### config.mk
export PLATFORM = asap7
export DESIGN_NAME = vga_timing_core
export DESIGN_NICKNAME = d
export VERILOG_FILES = /design/src/rtl/vga_timing_pkg.sv /design/src/rtl/vga_sig_delay.sv /design/src/rtl/vga_timing_core.sv
export SDC_FILE = /design/constraint.sdc
export NUM_CORES = 1
export LEC_CHECK = 0
export BUFFER_PORTS_ARGS = -buffer_cell BUFx4_ASAP7_75t_R
export CELL_PAD_IN_SITES_DETAIL_PLACEMENT = 1
export CELL_PAD_IN_SITES_GLOBAL_PLACEMENT = 1
export CORE_MARGIN = 2.5
export CORE_UTILIZATION = 44
export CORNER = TC
export DETAILED_ROUTE_END_ITERATION = 10
export PLACE_DENSITY = 0.92
export SETUP_SLACK_MARGIN = 30.0
export SYNTH_ARGS = -nofsm -noshare
export SYNTH_HDL_FRONTEND = slang
export SYNTH_SLANG_ARGS = --single-unit
export TNS_END_PERCENT = 50
### constraint.sdc
# times in ps, capacitances in fF
create_clock -name clk -period 322 [get_ports clk]
set_input_delay 32.2 -clock clk [delete_from_list [all_inputs] [get_ports clk]]
set_output_delay 32.2 -clock clk [all_outputs]
set_load 10 [all_outputs]
### src/rtl/vga_timing_pkg.sv
// Shared VGA mode constants and helpers for the raster timing core.
package vga_timing_pkg;

  typedef struct packed {
    int unsigned active;
    int unsigned fp;
    int unsigned sync;
    int unsigned bp;
  } vga_axis_t;

  // 640x480 @ 60 Hz, 25 MHz pixel rate from a 50 MHz master clock
  localparam int unsigned VGA640_H_ACTIVE = 640;
  localparam int unsigned VGA640_H_FP     = 16;
  localparam int unsigned VGA640_H_SYNC   = 96;
  localparam int unsigned VGA640_H_BP     = 48;
  localparam int unsigned VGA640_V_ACTIVE = 480;
  localparam int unsigned VGA640_V_FP     = 10;
  localparam int unsigned VGA640_V_SYNC   = 2;
  localparam int unsigned VGA640_V_BP     = 33;
  localparam bit          VGA640_HS_POL   = 1'b0;
  localparam bit          VGA640_VS_POL   = 1'b0;
  localparam int unsigned VGA640_CLK_DIV  = 2;

  // 800x600 @ 72 Hz, 50 MHz pixel rate from a 50 MHz master clock
  localparam int unsigned VGA800_H_ACTIVE = 800;
  localparam int unsigned VGA800_H_FP     = 56;
  localparam int unsigned VGA800_H_SYNC   = 120;
  localparam int unsigned VGA800_H_BP     = 64;
  localparam int unsigned VGA800_V_ACTIVE = 600;
  localparam int unsigned VGA800_V_FP     = 37;
  localparam int unsigned VGA800_V_SYNC   = 6;
  localparam int unsigned VGA800_V_BP     = 23;
  localparam bit          VGA800_HS_POL   = 1'b1;
  localparam bit          VGA800_VS_POL   = 1'b1;
  localparam int unsigned VGA800_CLK_DIV  = 1;

  localparam vga_axis_t VGA640_H = '{active: VGA640_H_ACTIVE, fp: VGA640_H_FP,
                                     sync: VGA640_H_SYNC, bp: VGA640_H_BP};
  localparam vga_axis_t VGA640_V = '{active: VGA640_V_ACTIVE, fp: VGA640_V_FP,
                                     sync: VGA640_V_SYNC, bp: VGA640_V_BP};
  localparam vga_axis_t VGA800_H = '{active: VGA800_H_ACTIVE, fp: VGA800_H_FP,
                                     sync: VGA800_H_SYNC, bp: VGA800_H_BP};
  localparam vga_axis_t VGA800_V = '{active: VGA800_V_ACTIVE, fp: VGA800_V_FP,
                                     sync: VGA800_V_SYNC, bp: VGA800_V_BP};

  function automatic int unsigned vga_total(input int unsigned active,
                                            input int unsigned fp,
                                            input int unsigned sync,
                                            input int unsigned bp);
    return active + fp + sync + bp;
  endfunction

endpackage

### src/rtl/vga_sig_delay.sv
// WIDTH x DEPTH shift register advancing on ce; DEPTH=0 is a plain wire.
module vga_sig_delay #(
  parameter int unsigned     WIDTH   = 3,
  parameter int unsigned     DEPTH   = 0,
  parameter logic [WIDTH-1:0] RST_VAL = '0
) (
  input  logic             clk,
  input  logic             clr_n,
  input  logic             ce,
  input  logic [WIDTH-1:0] d,
  output logic [WIDTH-1:0] q
);

  if (DEPTH == 0) begin : g_wire
    logic unused_ctl;
    assign unused_ctl = ^{clk, clr_n, ce};
    assign q = d;
  end else begin : g_pipe
    logic [WIDTH-1:0] stage_q [DEPTH];
    logic [WIDTH-1:0] stage_d [DEPTH];

    always_comb begin
      for (int unsigned i = 0; i < DEPTH; i++) stage_d[i] = stage_q[i];
      if (ce) begin
        stage_d[0] = d;
        for (int unsigned i = 1; i < DEPTH; i++) stage_d[i] = stage_q[i-1];
      end
    end

    always_ff @(posedge clk or negedge clr_n) begin
      if (!clr_n) begin
        for (int unsigned i = 0; i < DEPTH; i++) stage_q[i] <= RST_VAL;
      end else begin
        for (int unsigned i = 0; i < DEPTH; i++) stage_q[i] <= stage_d[i];
      end
    end

    assign q = stage_q[DEPTH-1];
  end

endmodule

### src/rtl/vga_timing_core.sv
// Parametrised VGA raster timing: pixel-tick divider, h/v counters,
// sync/DE decode with pipeline-matching delay, blanked colour output.
module vga_timing_core
  import vga_timing_pkg::*;
#(
  parameter int unsigned H_ACTIVE = VGA640_H_ACTIVE,
  parameter int unsigned H_FP     = VGA640_H_FP,
  parameter int unsigned H_SYNC   = VGA640_H_SYNC,
  parameter int unsigned H_BP     = VGA640_H_BP,
  parameter int unsigned V_ACTIVE = VGA640_V_ACTIVE,
  parameter int unsigned V_FP     = VGA640_V_FP,
  parameter int unsigned V_SYNC   = VGA640_V_SYNC,
  parameter int unsigned V_BP     = VGA640_V_BP,
  parameter bit          HS_POL   = VGA640_HS_POL,
  parameter bit          VS_POL   = VGA640_VS_POL,
  parameter int unsigned CLK_DIV  = VGA640_CLK_DIV,
  parameter int unsigned PIPE_LAT = 0,
  parameter int unsigned CW       = 10,
  parameter int unsigned R_W      = 3,
  parameter int unsigned G_W      = 3,
  parameter int unsigned B_W      = 2
) (
  input  logic           clk,
  input  logic           clr_n,
  input  logic [R_W-1:0] i_red,
  input  logic [G_W-1:0] i_green,
  input  logic [B_W-1:0] i_blue,
  output logic [CW-1:0]  h,
  output logic [CW-1:0]  v,
  output logic           pix_ce,
  output logic           line_start,
  output logic           frame_start,
  output logic [7:0]     frame_cnt,
  output logic           hsync,
  output logic           vsync,
  output logic           de,
  output logic [R_W-1:0] red,
  output logic [G_W-1:0] green,
  output logic [B_W-1:0] blue
);

  localparam int unsigned H_TOTAL = vga_total(H_ACTIVE, H_FP, H_SYNC, H_BP);
  localparam int unsigned V_TOTAL = vga_total(V_ACTIVE, V_FP, V_SYNC, V_BP);
  localparam int unsigned DW      = (CLK_DIV > 1) ? $clog2(CLK_DIV) : 1;

  localparam logic [DW-1:0] DIV_LAST = DW'(CLK_DIV - 1);
  localparam logic [CW-1:0] H_LAST   = CW'(H_TOTAL - 1);
  localparam logic [CW-1:0] V_LAST   = CW'(V_TOTAL - 1);
  localparam logic [CW-1:0] H_ACT_C  = CW'(H_ACTIVE);
  localparam logic [CW-1:0] V_ACT_C  = CW'(V_ACTIVE);
  localparam logic [CW-1:0] HS_BEG   = CW'(H_ACTIVE + H_FP);
  localparam logic [CW-1:0] HS_END   = CW'(H_ACTIVE + H_FP + H_SYNC);
  localparam logic [CW-1:0] VS_BEG   = CW'(V_ACTIVE + V_FP);
  localparam logic [CW-1:0] VS_END   = CW'(V_ACTIVE + V_FP + V_SYNC);

  if (((H_TOTAL - 1) >> CW) != 0 || ((V_TOTAL - 1) >> CW) != 0) begin : g_chk_cw
    $error("vga_timing_core: CW=%0d too narrow for H_TOTAL=%0d / V_TOTAL=%0d", CW, H_TOTAL, V_TOTAL);
  end
  if (CLK_DIV < 1) begin : g_chk_div
    $error("vga_timing_core: CLK_DIV must be >= 1");
  end
  if (PIPE_LAT > 4) begin : g_chk_lat
    $error("vga_timing_core: PIPE_LAT must be 0..4");
  end
  if (H_FP < 1 || H_SYNC < 1 || H_BP < 1 || V_FP < 1 || V_SYNC < 1 || V_BP < 1) begin : g_chk_porch
    $error("vga_timing_core: porch and sync widths must be >= 1");
  end

  logic [DW-1:0]  div_q, div_d;
  logic           run_q, run_d;
  logic [CW-1:0]  h_q, h_d, v_q, v_d;
  logic [7:0]     fc_q, fc_d;
  logic           hsync_q, hsync_d, vsync_q, vsync_d, de_q, de_d;
  logic [R_W-1:0] red_q, red_d;
  logic [G_W-1:0] green_q, green_d;
  logic [B_W-1:0] blue_q, blue_d;

  logic h_wrap, v_wrap;
  logic hs0, vs0, de0;
  logic hs_dly, vs_dly, de_dly;

  // run_q holds off the first strobe so pix_ce is low in reset even for CLK_DIV=1
  always_comb begin
    pix_ce = run_q && (div_q == DIV_LAST);
    run_d  = 1'b1;
    div_d  = (div_q == DIV_LAST) ? '0 : div_q + 1'b1;
  end

  always_comb begin
    h_wrap = (h_q == H_LAST);
    v_wrap = (v_q == V_LAST);
    h_d    = h_q;
    v_d    = v_q;
    fc_d   = fc_q;
    if (pix_ce) begin
      h_d = h_wrap ? '0 : h_q + 1'b1;
      if (h_wrap) begin
        v_d = v_wrap ? '0 : v_q + 1'b1;
        if (v_wrap) fc_d = fc_q + 8'd1;
      end
    end
  end

  always_comb begin
    de0 = (h_q < H_ACT_C) && (v_q < V_ACT_C);
    hs0 = (h_q >= HS_BEG) && (h_q < HS_END);
    vs0 = (v_q >= VS_BEG) && (v_q < VS_END);
  end

  vga_sig_delay #(
    .WIDTH  (3),
    .DEPTH  (PIPE_LAT),
    .RST_VAL(3'b000)
  ) u_sig_delay (
    .clk  (clk),
    .clr_n(clr_n),
    .ce   (pix_ce),
    .d    ({hs0, vs0, de0}),
    .q    ({hs_dly, vs_dly, de_dly})
  );

  always_comb begin
    hsync_d = hsync_q;
    vsync_d = vsync_q;
    de_d    = de_q;
    red_d   = red_q;
    green_d = green_q;
    blue_d  = blue_q;
    if (pix_ce) begin
      hsync_d = hs_dly ? HS_POL : ~HS_POL;
      vsync_d = vs_dly ? VS_POL : ~VS_POL;
      de_d    = de_dly;
      red_d   = de_dly ? i_red   : '0;
      green_d = de_dly ? i_green : '0;
      blue_d  = de_dly ? i_blue  : '0;
    end
  end

  always_ff @(posedge clk or negedge clr_n) begin
    if (!clr_n) begin
      div_q   <= '0;
      run_q   <= 1'b0;
      h_q     <= '0;
      v_q     <= '0;
      fc_q    <= '0;
      hsync_q <= ~HS_POL;
      vsync_q <= ~VS_POL;
      de_q    <= 1'b0;
      red_q   <= '0;
      green_q <= '0;
      blue_q  <= '0;
    end else begin
      div_q   <= div_d;
      run_q   <= run_d;
      h_q     <= h_d;
      v_q     <= v_d;
      fc_q    <= fc_d;
      hsync_q <= hsync_d;
      vsync_q <= vsync_d;
      de_q    <= de_d;
      red_q   <= red_d;
      green_q <= green_d;
      blue_q  <= blue_d;
    end
  end

  assign h           = h_q;
  assign v           = v_q;
  assign line_start  = pix_ce && (h_q == '0);
  assign frame_start = line_start && (v_q == '0);
  assign frame_cnt   = fc_q;
  assign hsync       = hsync_q;
  assign vsync       = vsync_q;
  assign de          = de_q;
  assign red         = red_q;
  assign green       = green_q;
  assign blue        = blue_q;

endmodule

==> impl_metrics.yaml, run 1 <==
cts:
  path_clk_slew_ps: 40
  clockBufferDepth: 2
  clock_sinks: 41
  cts_buffers: 5
  ctsRootBufferMaster: "BUFx2"
  cts_tree: "done"
  htree_levels: 2
  insertion_delay_ps: 56
yosys:
  avgSynthCellArea_sq_um: 0.156
  ys_top_cells_by_count: "DFFASRHQNx1, INVx1, XNOR2x2, OR5x1"
  synth_area_sq_um: 30.4
  synth_xor_area_frac: 0.103
  synthFlopType: "DFFASRHQNx1"
  yosysSeqAreaShare: 0.511
  synth.distinct_cells: 28
  synthArstFlopShare: 1.00
  syn_inst: 195
  synth_top_area_share: 0.511
  yosysTopAreaCell: "DFFASRHQNx1"
  synth-compound-area-share: 0.0992
  synth_fa_ha_area_frac: 0
  synth_top_cells_by_area: "DFFASRHQNx1, XNOR2x2, INVx1, OR5x1, AO22x1"
  synth-simple-area-share: 0.208
  yosys_register_bits: 41
  synth_comb_area_leader: "simple AND/OR/NAND/NOR gates"
  synth_warnings: 1
timing:
  fin_skew_ps: 8.16
  fmaxAchievable_mhz: 3080
  finalHoldViolCount: 0
  finalWorstSetupSlack_ps: -2.22
  final_max_slew_viol_count: 0
  rsz0062_at_grt: "yes"
  maxSlewHeadroom: 0.624
  setup_viol: 1
  period_minus_slack_ps: 324
  setup_tns_ps: -2.22
  period_share: 1.01
  tightestPinTransition_ps: 120
die:
  initial_core_util: 0.455
  row_count: 30
  die_w_um: 13.3
  core_sq_um: 66.9
  io_pins: 52
  die_area_sq_um: 177
  dieHeight_um: 13.3
route:
  route.m3.wl_um: 427
  wirelength_um: 782
  drtIter0Drc: 54
  drtAntennaViolNets: 0
  m2Wirelength_um: 251
  wl_per_cell_um: 2.11
  vias: 2328
  routed-wl-m4_um: 60
  firstDrtPassIters: 4
  vias_per_cell: 6.27
  drc: 0
layout:
  fin_cells: 371
  drive_gt1_frac: 0.367
  final_nets: 321
  area.growth.synth_to_final_pct: 36.2
  nFillCells: 491
  regArea_sq_um: 15.5
  multi_input_area_sq_um: 12.7
  n_antenna_cell: 0
status:
  violations: "negative setup slack"
  outcome: "finished, violations left"
place:
  placement.io_buffers: 51
  gp_congestion: 0.527
  dp_hpwl_um: 586
  post-place-cells: 346
power_and_ir_drop:
  power_mw: 0.375
  vdd_drop_max_uv: 2290
  powerDensity_mw_per_mm2: 9040
  p_leak_nw: 33.7
worst_setup_path:
  arrival_ps: 292
  cp_slowest_cell: "DFFASRHQNx1"
  path_buf_inv: 2
  cp_cell_sequence: "OR2x2 -> INVx4 -> AND4x1 -> AND5x2 -> AND4x2 -> BUFx6f"
  critPathRequiredTime_ps: 290
  crit_family: "simple AND/OR/NAND/NOR gates"
  crit_fanout: 2
  cpPeakStageDelay_ps: 68
  crit_type: "flop to primary output"
  crit_path_end_kind: "primary output"
  start_kind: "flop"
grt:
  grt.m4_usage: 0.0202
  grt_pass1_vias: 2217
  grt_use_m2: 0.0988
  grt_pass1_wl_um: 1200
  grt_start_max_net_pins: 42
  grt_usage: 0.0531
  use_m3: 0.115
  top_usage_layer: "M3"
  gr-total-overflow: 0
worst_hold_path:
  hold_path.class: "input pin to async pin"
job:
  cap_violations: 0
## kinds of logic after synthesis
group                     after synthesis
AOI/OAI and AO/OA                      24
DFF                                    41
and+or+nand+nor                        62
other                                   1
xor gates and xnor gates               19
buffers and inverters                  48
## report_power, final
part,internal [mW],switching (mW)
combinational,0.0627,0.101
clock,0.0292,0.0468
sequential,0.122,0.0132
total,0.214,0.161
## worst paths after layout
check	from	endpoint	slack [ps]	cells after the start
hold reg to reg	vsync	vsync	58	1
min in group clk	i_green[0]	green[0]	16	3
setup reg to reg	div_q	v[9]	15	6
max in group asynchronous	clr_n	hsync	256	2
hold / removal	clr_n	v[4]	1	2
setup / recovery	run_q	frame_start	-2	6
## final cells by class
cell class | instances | area share
inverters | 42 | 0.0457
clock buffers | 7 | 0.0148
well taps | 60 | 0.0422
repair buffers | 74 | 0.172
flip-flops and latches | 41 | 0.375
tie cells | 42 | 0.0443
multi-input cells | 105 | 0.306
## metal layers
layer  vias up  part of all wire
M1         845                 -
M2        1297              0.32
M3         141              0.55
M4          45             0.077
M5           0             0.054
M6           0                 0
M7           -                 0
## state kept, by name, summed over array words and instances (netlist names)
register,flops
hsync,1
vsync,1
de,1
run_q,1
green,3
h,10
frame_cnt,8
v,10
div_q,1
red,3
blue,2
## cell usage in the layout (no fill, tap or decap), types with 2 or more instances in the layout
cell type,n
BUFx4,50
TIEHIx1,42
DFFASRHQNx1,41
INVx1,40
BUFx2,15
BUFx3,14
XNOR2x2,13
OR5x1,10
OR4x1,9
AND4x1,8
AO22x1,8
AND3x1,7
OR2x2,6
OR3x1,6
XNOR2x1,6
AO21x1,6
OAI21x1,3
AND2x2,3
AND5x1,3
OA21x2,3
NAND2x1,2
NOR3x1,2
NOR2x1,2
OA31x2,2
## stage by stage
step / util / cell area [sq um] / hold slack [ps] / setup WS [ps]
2_1_floorplan: - / 32.5 / 5.53 / 16.3
3_3_place_gp: 0.588 / 39.3 / 50.7 / 38.7
3_5_place_dp: 0.588 / 39.3 / 53.4 / 32.9
4_1_cts: 0.616 / 41.2 / 0.0774 / -4.55
5_1_grt: 0.619 / 41.4 / 2.23 / -14.3
6_report: 0.619 / 41.4 / 1.31 / -2.22
## what timing repair did
item / CTS / global route
pin swaps: 17 / 10
setup buffers: 8 / 1
cloned: 0 / 0
setup endpoints to repair: 8 / 24
hold endpoints to repair: 45 / 2
resized for setup: 2 / 0
hold buffers: 7 / 2
Power figures use the tool's default switching activity.
==> run 2, diff against run 1 <==
CELL_PAD_IN_SITES_GLOBAL_PLACEMENT = 2   (was 1)
CORE_UTILIZATION = 37   (was 44)
==> run 2 against run 1 <==
Effect of this change: the flow finishes with violations (negative hold slack, negative setup slack); cell area rose by 1.2%; core utilization is 8.1 points lower; wire length decreased by 1.4%; worst setup slack worse by 4.6 ps; sequential share of layout area is 0.44 points lower; critical path type unchanged; count of clock-buffer cells in the layout stayed put; critical endpoint unchanged; sequential cell count stayed put.
==> impl_metrics.yaml, run 2 (synthesized netlist as in run 1, its figures left out) <==
status:
  outcome: "finished, violations left"
  violations: "negative hold slack, negative setup slack"
timing:
  finalWorstSetupSlack_ps: -6.86
  setup_viol: 1
  holdWs_ps: -1.71
  setup_tns_ps: -6.86
  period_minus_slack_ps: 329
  rsz0062_at_grt: "yes"
  maxSlewHeadroom: 0.588
  fin_skew_ps: 7.04
  final_max_slew_viol_count: 0
  fmaxAchievable_mhz: 3040
  tightestPinTransition_ps: 132
  period_share: 1.02
  finalHoldViolCount: 5
layout:
  area.growth.synth_to_final_pct: 37.8
  regArea_sq_um: 15.5
  multi_input_area_sq_um: 12.7
  drive_gt1_frac: 0.375
  most-common-layout-cells: "BUFx4, TIEHIx1, DFFASRHQNx1"
  final_nets: 324
  n_antenna_cell: 0
  final_common_cell: "BUFx4"
  nFillCells: 555
die:
  core_sq_um: 77.9
  dieHeight_um: 14.1
  io_pins: 52
  die_area_sq_um: 198
  row_count: 32
  die_w_um: 14.1
  initial_core_util: 0.391
power_and_ir_drop:
  powerDensity_mw_per_mm2: 9090
  p_leak_nw: 34.6
  vdd_drop_max_uv: 2850
worst_setup_path:
  regToRegSetupSlack_ps: 16
  crit_fanout: 3
  crit_path_end_kind: "primary output"
  critPathRequiredTime_ps: 290
  start_kind: "flop"
  crit_type: "flop to primary output"
  arrival_ps: 297
grt:
  gr-total-overflow: 0
  grt.m4_usage: 0.0164
  grt_pass1_wl_um: 1220
  top_usage_layer: "M3"
  grt_start_max_net_pins: 42
  grt_pass1_vias: 2264
  use_m3: 0.0995
  grt_use_m2: 0.0935
  grt_usage: 0.0476
place:
  gp_congestion: 0.536
  placement.io_buffers: 51
  dp_hpwl_um: 572
route:
  routed-wl-m4_um: 59
  vias: 2334
  drtIter0Drc: 54
  firstDrtPassIters: 4
  drc: 0
  route.m3.wl_um: 387
  wl_per_cell_um: 2.03
  vias_per_cell: 6.16
  m2Wirelength_um: 270
  drtAntennaViolNets: 0
  wirelength_um: 771
cts:
  clockBufferDepth: 2
  clock_sinks: 41
  ctsRootBufferMaster: "BUFx2"
  path_clk_slew_ps: 37
  insertion_delay_ps: 55
  htree_levels: 2
  cts_buffers: 5
  cts_tree: "done"
job:
  cap_violations: 0
worst_hold_path:
  hold_path.class: "input pin to async pin"
-- run 2: timing repair --
item,CTS,global route
endpoints found under the setup margin,8,23
gates resized for setup,4,0
hold buffers,9,0
pin swaps,17,10
setup buffers,8,1
hold endpoints to repair,47,0
-- run 2: power breakdown --
group	switching [mW]	internal (mW)
Combinational	0.105	0.0652
Clock	0.0485	0.0305
Sequential	0.0101	0.122
-- run 2: critical path: stages, from the launching register on --
cell and delay (ps):
DFFASRHQNx1 71, OR2x2 34, INVx4 9, AND4x1 32
AND5x2 35, AND4x2 36, BUFx6f 24
-- run 2: layer usage --
metal  share of wire  vias to the layer above
M7                 0                        -
M6                 0                        0
M5             0.069                        0
M4             0.077                       50
M3              0.50                      125
M2              0.35                     1309
M1                 -                      850
-- run 2: layout make-up --
cell class / instances / share of cell area
clock buffers: 7 / 0.0146
clock inverters: 1 / 0.00174
inverters: 42 / 0.0452
multi-input cells: 105 / 0.302
flip-flops and latches: 41 / 0.371
well taps: 64 / 0.0445
tie cells: 42 / 0.0438
repair buffers: 77 / 0.177
-- run 2: path summary, 6_finish.rpt --
check                                from     endpoint  cells after the start
worst max-delay path                run_q  frame_start                      6
worst min-delay path                clr_n       red[0]                      2
worst max register to register      div_q         v[2]                      6
worst min register to register      vsync        vsync                      1
max in group asynchronous           clr_n        hsync                      2
min in group clk                i_blue[0]      blue[0]                      3
-- run 2: metrics by stage --
step           power [mW]  area (sq um)  setup WS, ps  utilization  instances
6_report            0.381          41.9         -6.86        0.538        379
3_3_place_gp        0.300          39.7          37.7        0.510        353
3_5_place_dp        0.301          39.7          33.2        0.510        353
2_1_floorplan       0.248          32.5          16.3            -        236
5_1_grt             0.395          41.9         -18.4        0.538        379
4_1_cts             0.384          41.8         -10.0        0.537        378
==> run 3, diff against run 2 <==
CORE_UTILIZATION = 30   (was 37)
PLACE_DENSITY = 0.8   (was 0.92)
==> run 3 against run 2 <==
Effect of this change: the flow finishes with violations (negative setup slack); non-clock buffer count stayed put; cell area is 1.1% higher; via count is 2.5% lower; count of clock-buffer cells in the layout is 1 higher; highest routed layer unchanged; sequential cell count stayed put; critical path type unchanged; first-iteration DRC count is 17% lower; hold slack better by 4.5 ps; wire length is 0.91% lower; power is 3.4% higher; combinational power is 3% lower.
==> impl_metrics.yaml, run 3 (synthesized netlist as in run 1, its figures left out) <==
worst_setup_path:
  crit_type: "flop to primary output"
  critPathRequiredTime_ps: 290
  arrival_ps: 293
  cpPeakStageDelay_ps: 68
  crit_path_end_kind: "primary output"
  start_kind: "flop"
  reg2reg_to: "v[2]"
  reg2reg_from: "div_q"
  cp_cell_sequence: "OR2x2 -> INVx4 -> AND4x1 -> AND5x2 -> AND4x2 -> BUFx6f"
  crit_fanout: 2
  cp_slowest_cell: "DFFASRHQNx1"
  regToRegSetupSlack_ps: 0.3
  r2r_cells: 7
timing:
  finalHoldViolCount: 0
  period_share: 1.01
  fin_skew_ps: 5.59
  tightestPinTransition_ps: 114
  final_max_slew_viol_count: 0
  rsz0062_at_grt: "yes"
  period_minus_slack_ps: 325
  setup_tns_ps: -2.89
  holdWs_ps: 2.77
  setup_viol: 1
  finalWorstSetupSlack_ps: -2.89
  fmaxAchievable_mhz: 3080
  maxSlewHeadroom: 0.642
power_and_ir_drop:
  netSwitchingPower_mw: 0.164
  switching_share: 0.416
  p_seq_frac: 0.342
  powerDensity_mw_per_mm2: 9300
  power_frac_comb: 0.420
  pwr-share-clk: 0.238
  p_leak_nw: 35.0
  intPower_mw: 0.230
  vdd_drop_max_uv: 2560
layout:
  n_antenna_cell: 0
  fin_cells: 387
  area.growth.synth_to_final_pct: 39.3
  post-route-util: 0.436
  final_common_cell: "BUFx4"
  drive_gt1_frac: 0.375
  most-common-layout-cells: "BUFx4, TIEHIx1, DFFASRHQNx1"
  final_nets: 324
status:
  violations: "negative setup slack"
  outcome: "finished, violations left"
route:
  routed-wl-m4_um: 62
  vias: 2275
  route.m3.wl_um: 367
  firstDrtPassIters: 2
  wl_per_cell_um: 1.97
  vias_per_cell: 5.88
  drtIter0Drc: 45
  drc: 0
  m2Wirelength_um: 291
  drtAntennaViolNets: 0
  wirelength_um: 764
die:
  initial_core_util: 0.313
  dieHeight_um: 15.1
  row_count: 36
  die_area_sq_um: 227
  io_pins: 52
  core_sq_um: 97.1
  die_w_um: 15.1
grt:
  grt_pass1_vias: 2219
  grt_pass1_wl_um: 1200
  gr-total-overflow: 0
  grt_start_max_net_pins: 42
  grt_usage: 0.0409
cts:
  clockBufferDepth: 2
  cts_tree: "done"
  cts_buffers: 5
  path_clk_slew_ps: 37
  ctsRootBufferMaster: "BUFx2"
  clock_sinks: 41
  insertion_delay_ps: 55
  htree_levels: 2
place:
  placement.io_buffers: 51
  dp_hpwl_um: 570
  gp_congestion: 0.531
  post-place-cells: 358
worst_hold_path:
  hold_path.class: "input pin to async pin"
job:
  cap_violations: 0
[run 3: cell types whose count changed in the layout (fill, tap and decap cells not counted)]
cell | previous run | this run
BUFx10 | 0 | 2
BUFx3 | 17 | 16
BUFx6f | 2 | 3
BUFx8 | 1 | 0
INVx3 | 1 | 0
[run 3: worst max-delay path, delay by kind of cell, from the launching register on]
kind	cells	cell delay, ps
buffers and inverters	2	32
flip-flops	1	68
AND/OR/NAND/NOR	4	136
[run 3: what timing repair did]
item                                    in CTS  in global routing
endpoints found under the hold margin       47                  0
gates resized for setup                      4                  1
pin swaps                                   16                  6
hold buffers                                 9                  0
gates cloned                                 0                  0
endpoints found under the setup margin       7                 23
setup buffers                               10                  2
[run 3: area by class of cell]
| type | instances | area, sq um |
|---|---|---|
| multi-input cells | 105 | 12.7 |
| tie cells | 42 | 1.84 |
| repair buffers | 77 | 7.49 |
| inverters | 42 | 1.90 |
| well taps | 72 | 2.10 |
| fillers | 627 | 54.7 |
| flip-flops and latches | 41 | 15.5 |
| clock buffers | 8 | 0.846 |
[run 3: power by group through the flow]
stage | clock, mW | combinational [mW] | sequential [mW]
floorplan | 0 | 0.108 | 0.140
global placement | 0 | 0.158 | 0.141
detailed placement | 0 | 0.158 | 0.140
CTS | 0.0964 | 0.167 | 0.135
global route | 0.100 | 0.172 | 0.136
finish | 0.0939 | 0.165 | 0.135
[run 3: routing by layer]
layer	global-route usage	share of wire	vias up
M1	-	-	851
M5	0.0176	0.055	0
M3	0.0789	0.48	98
M4	0.0166	0.081	36
M6	0	0	0
M2	0.0868	0.38	1290
M7	0	0	-
[run 3: stage by stage]
| step | area [sq um] | total power [mW] | setup slack (ps) |
|---|---|---|---|
| floorplan | 32.5 | 0.248 | 16.3 |
| global placement | 39.7 | 0.298 | 34.2 |
| detailed placement | 39.7 | 0.298 | 34.8 |
| CTS | 42.2 | 0.398 | -3.74 |
| global route | 42.4 | 0.408 | -14.0 |
| finish | 42.4 | 0.394 | -2.89 |
[run 3: worst max path at each step]
stage               start            to  slack, ps
global route        div_q   frame_start        -14
global placement     h[5]          v[4]         34
detailed placement  div_q  frame_cnt[2]         35
finish              div_q   frame_start         -3
floorplan           div_q   frame_start         16
CTS                 run_q   frame_start         -4
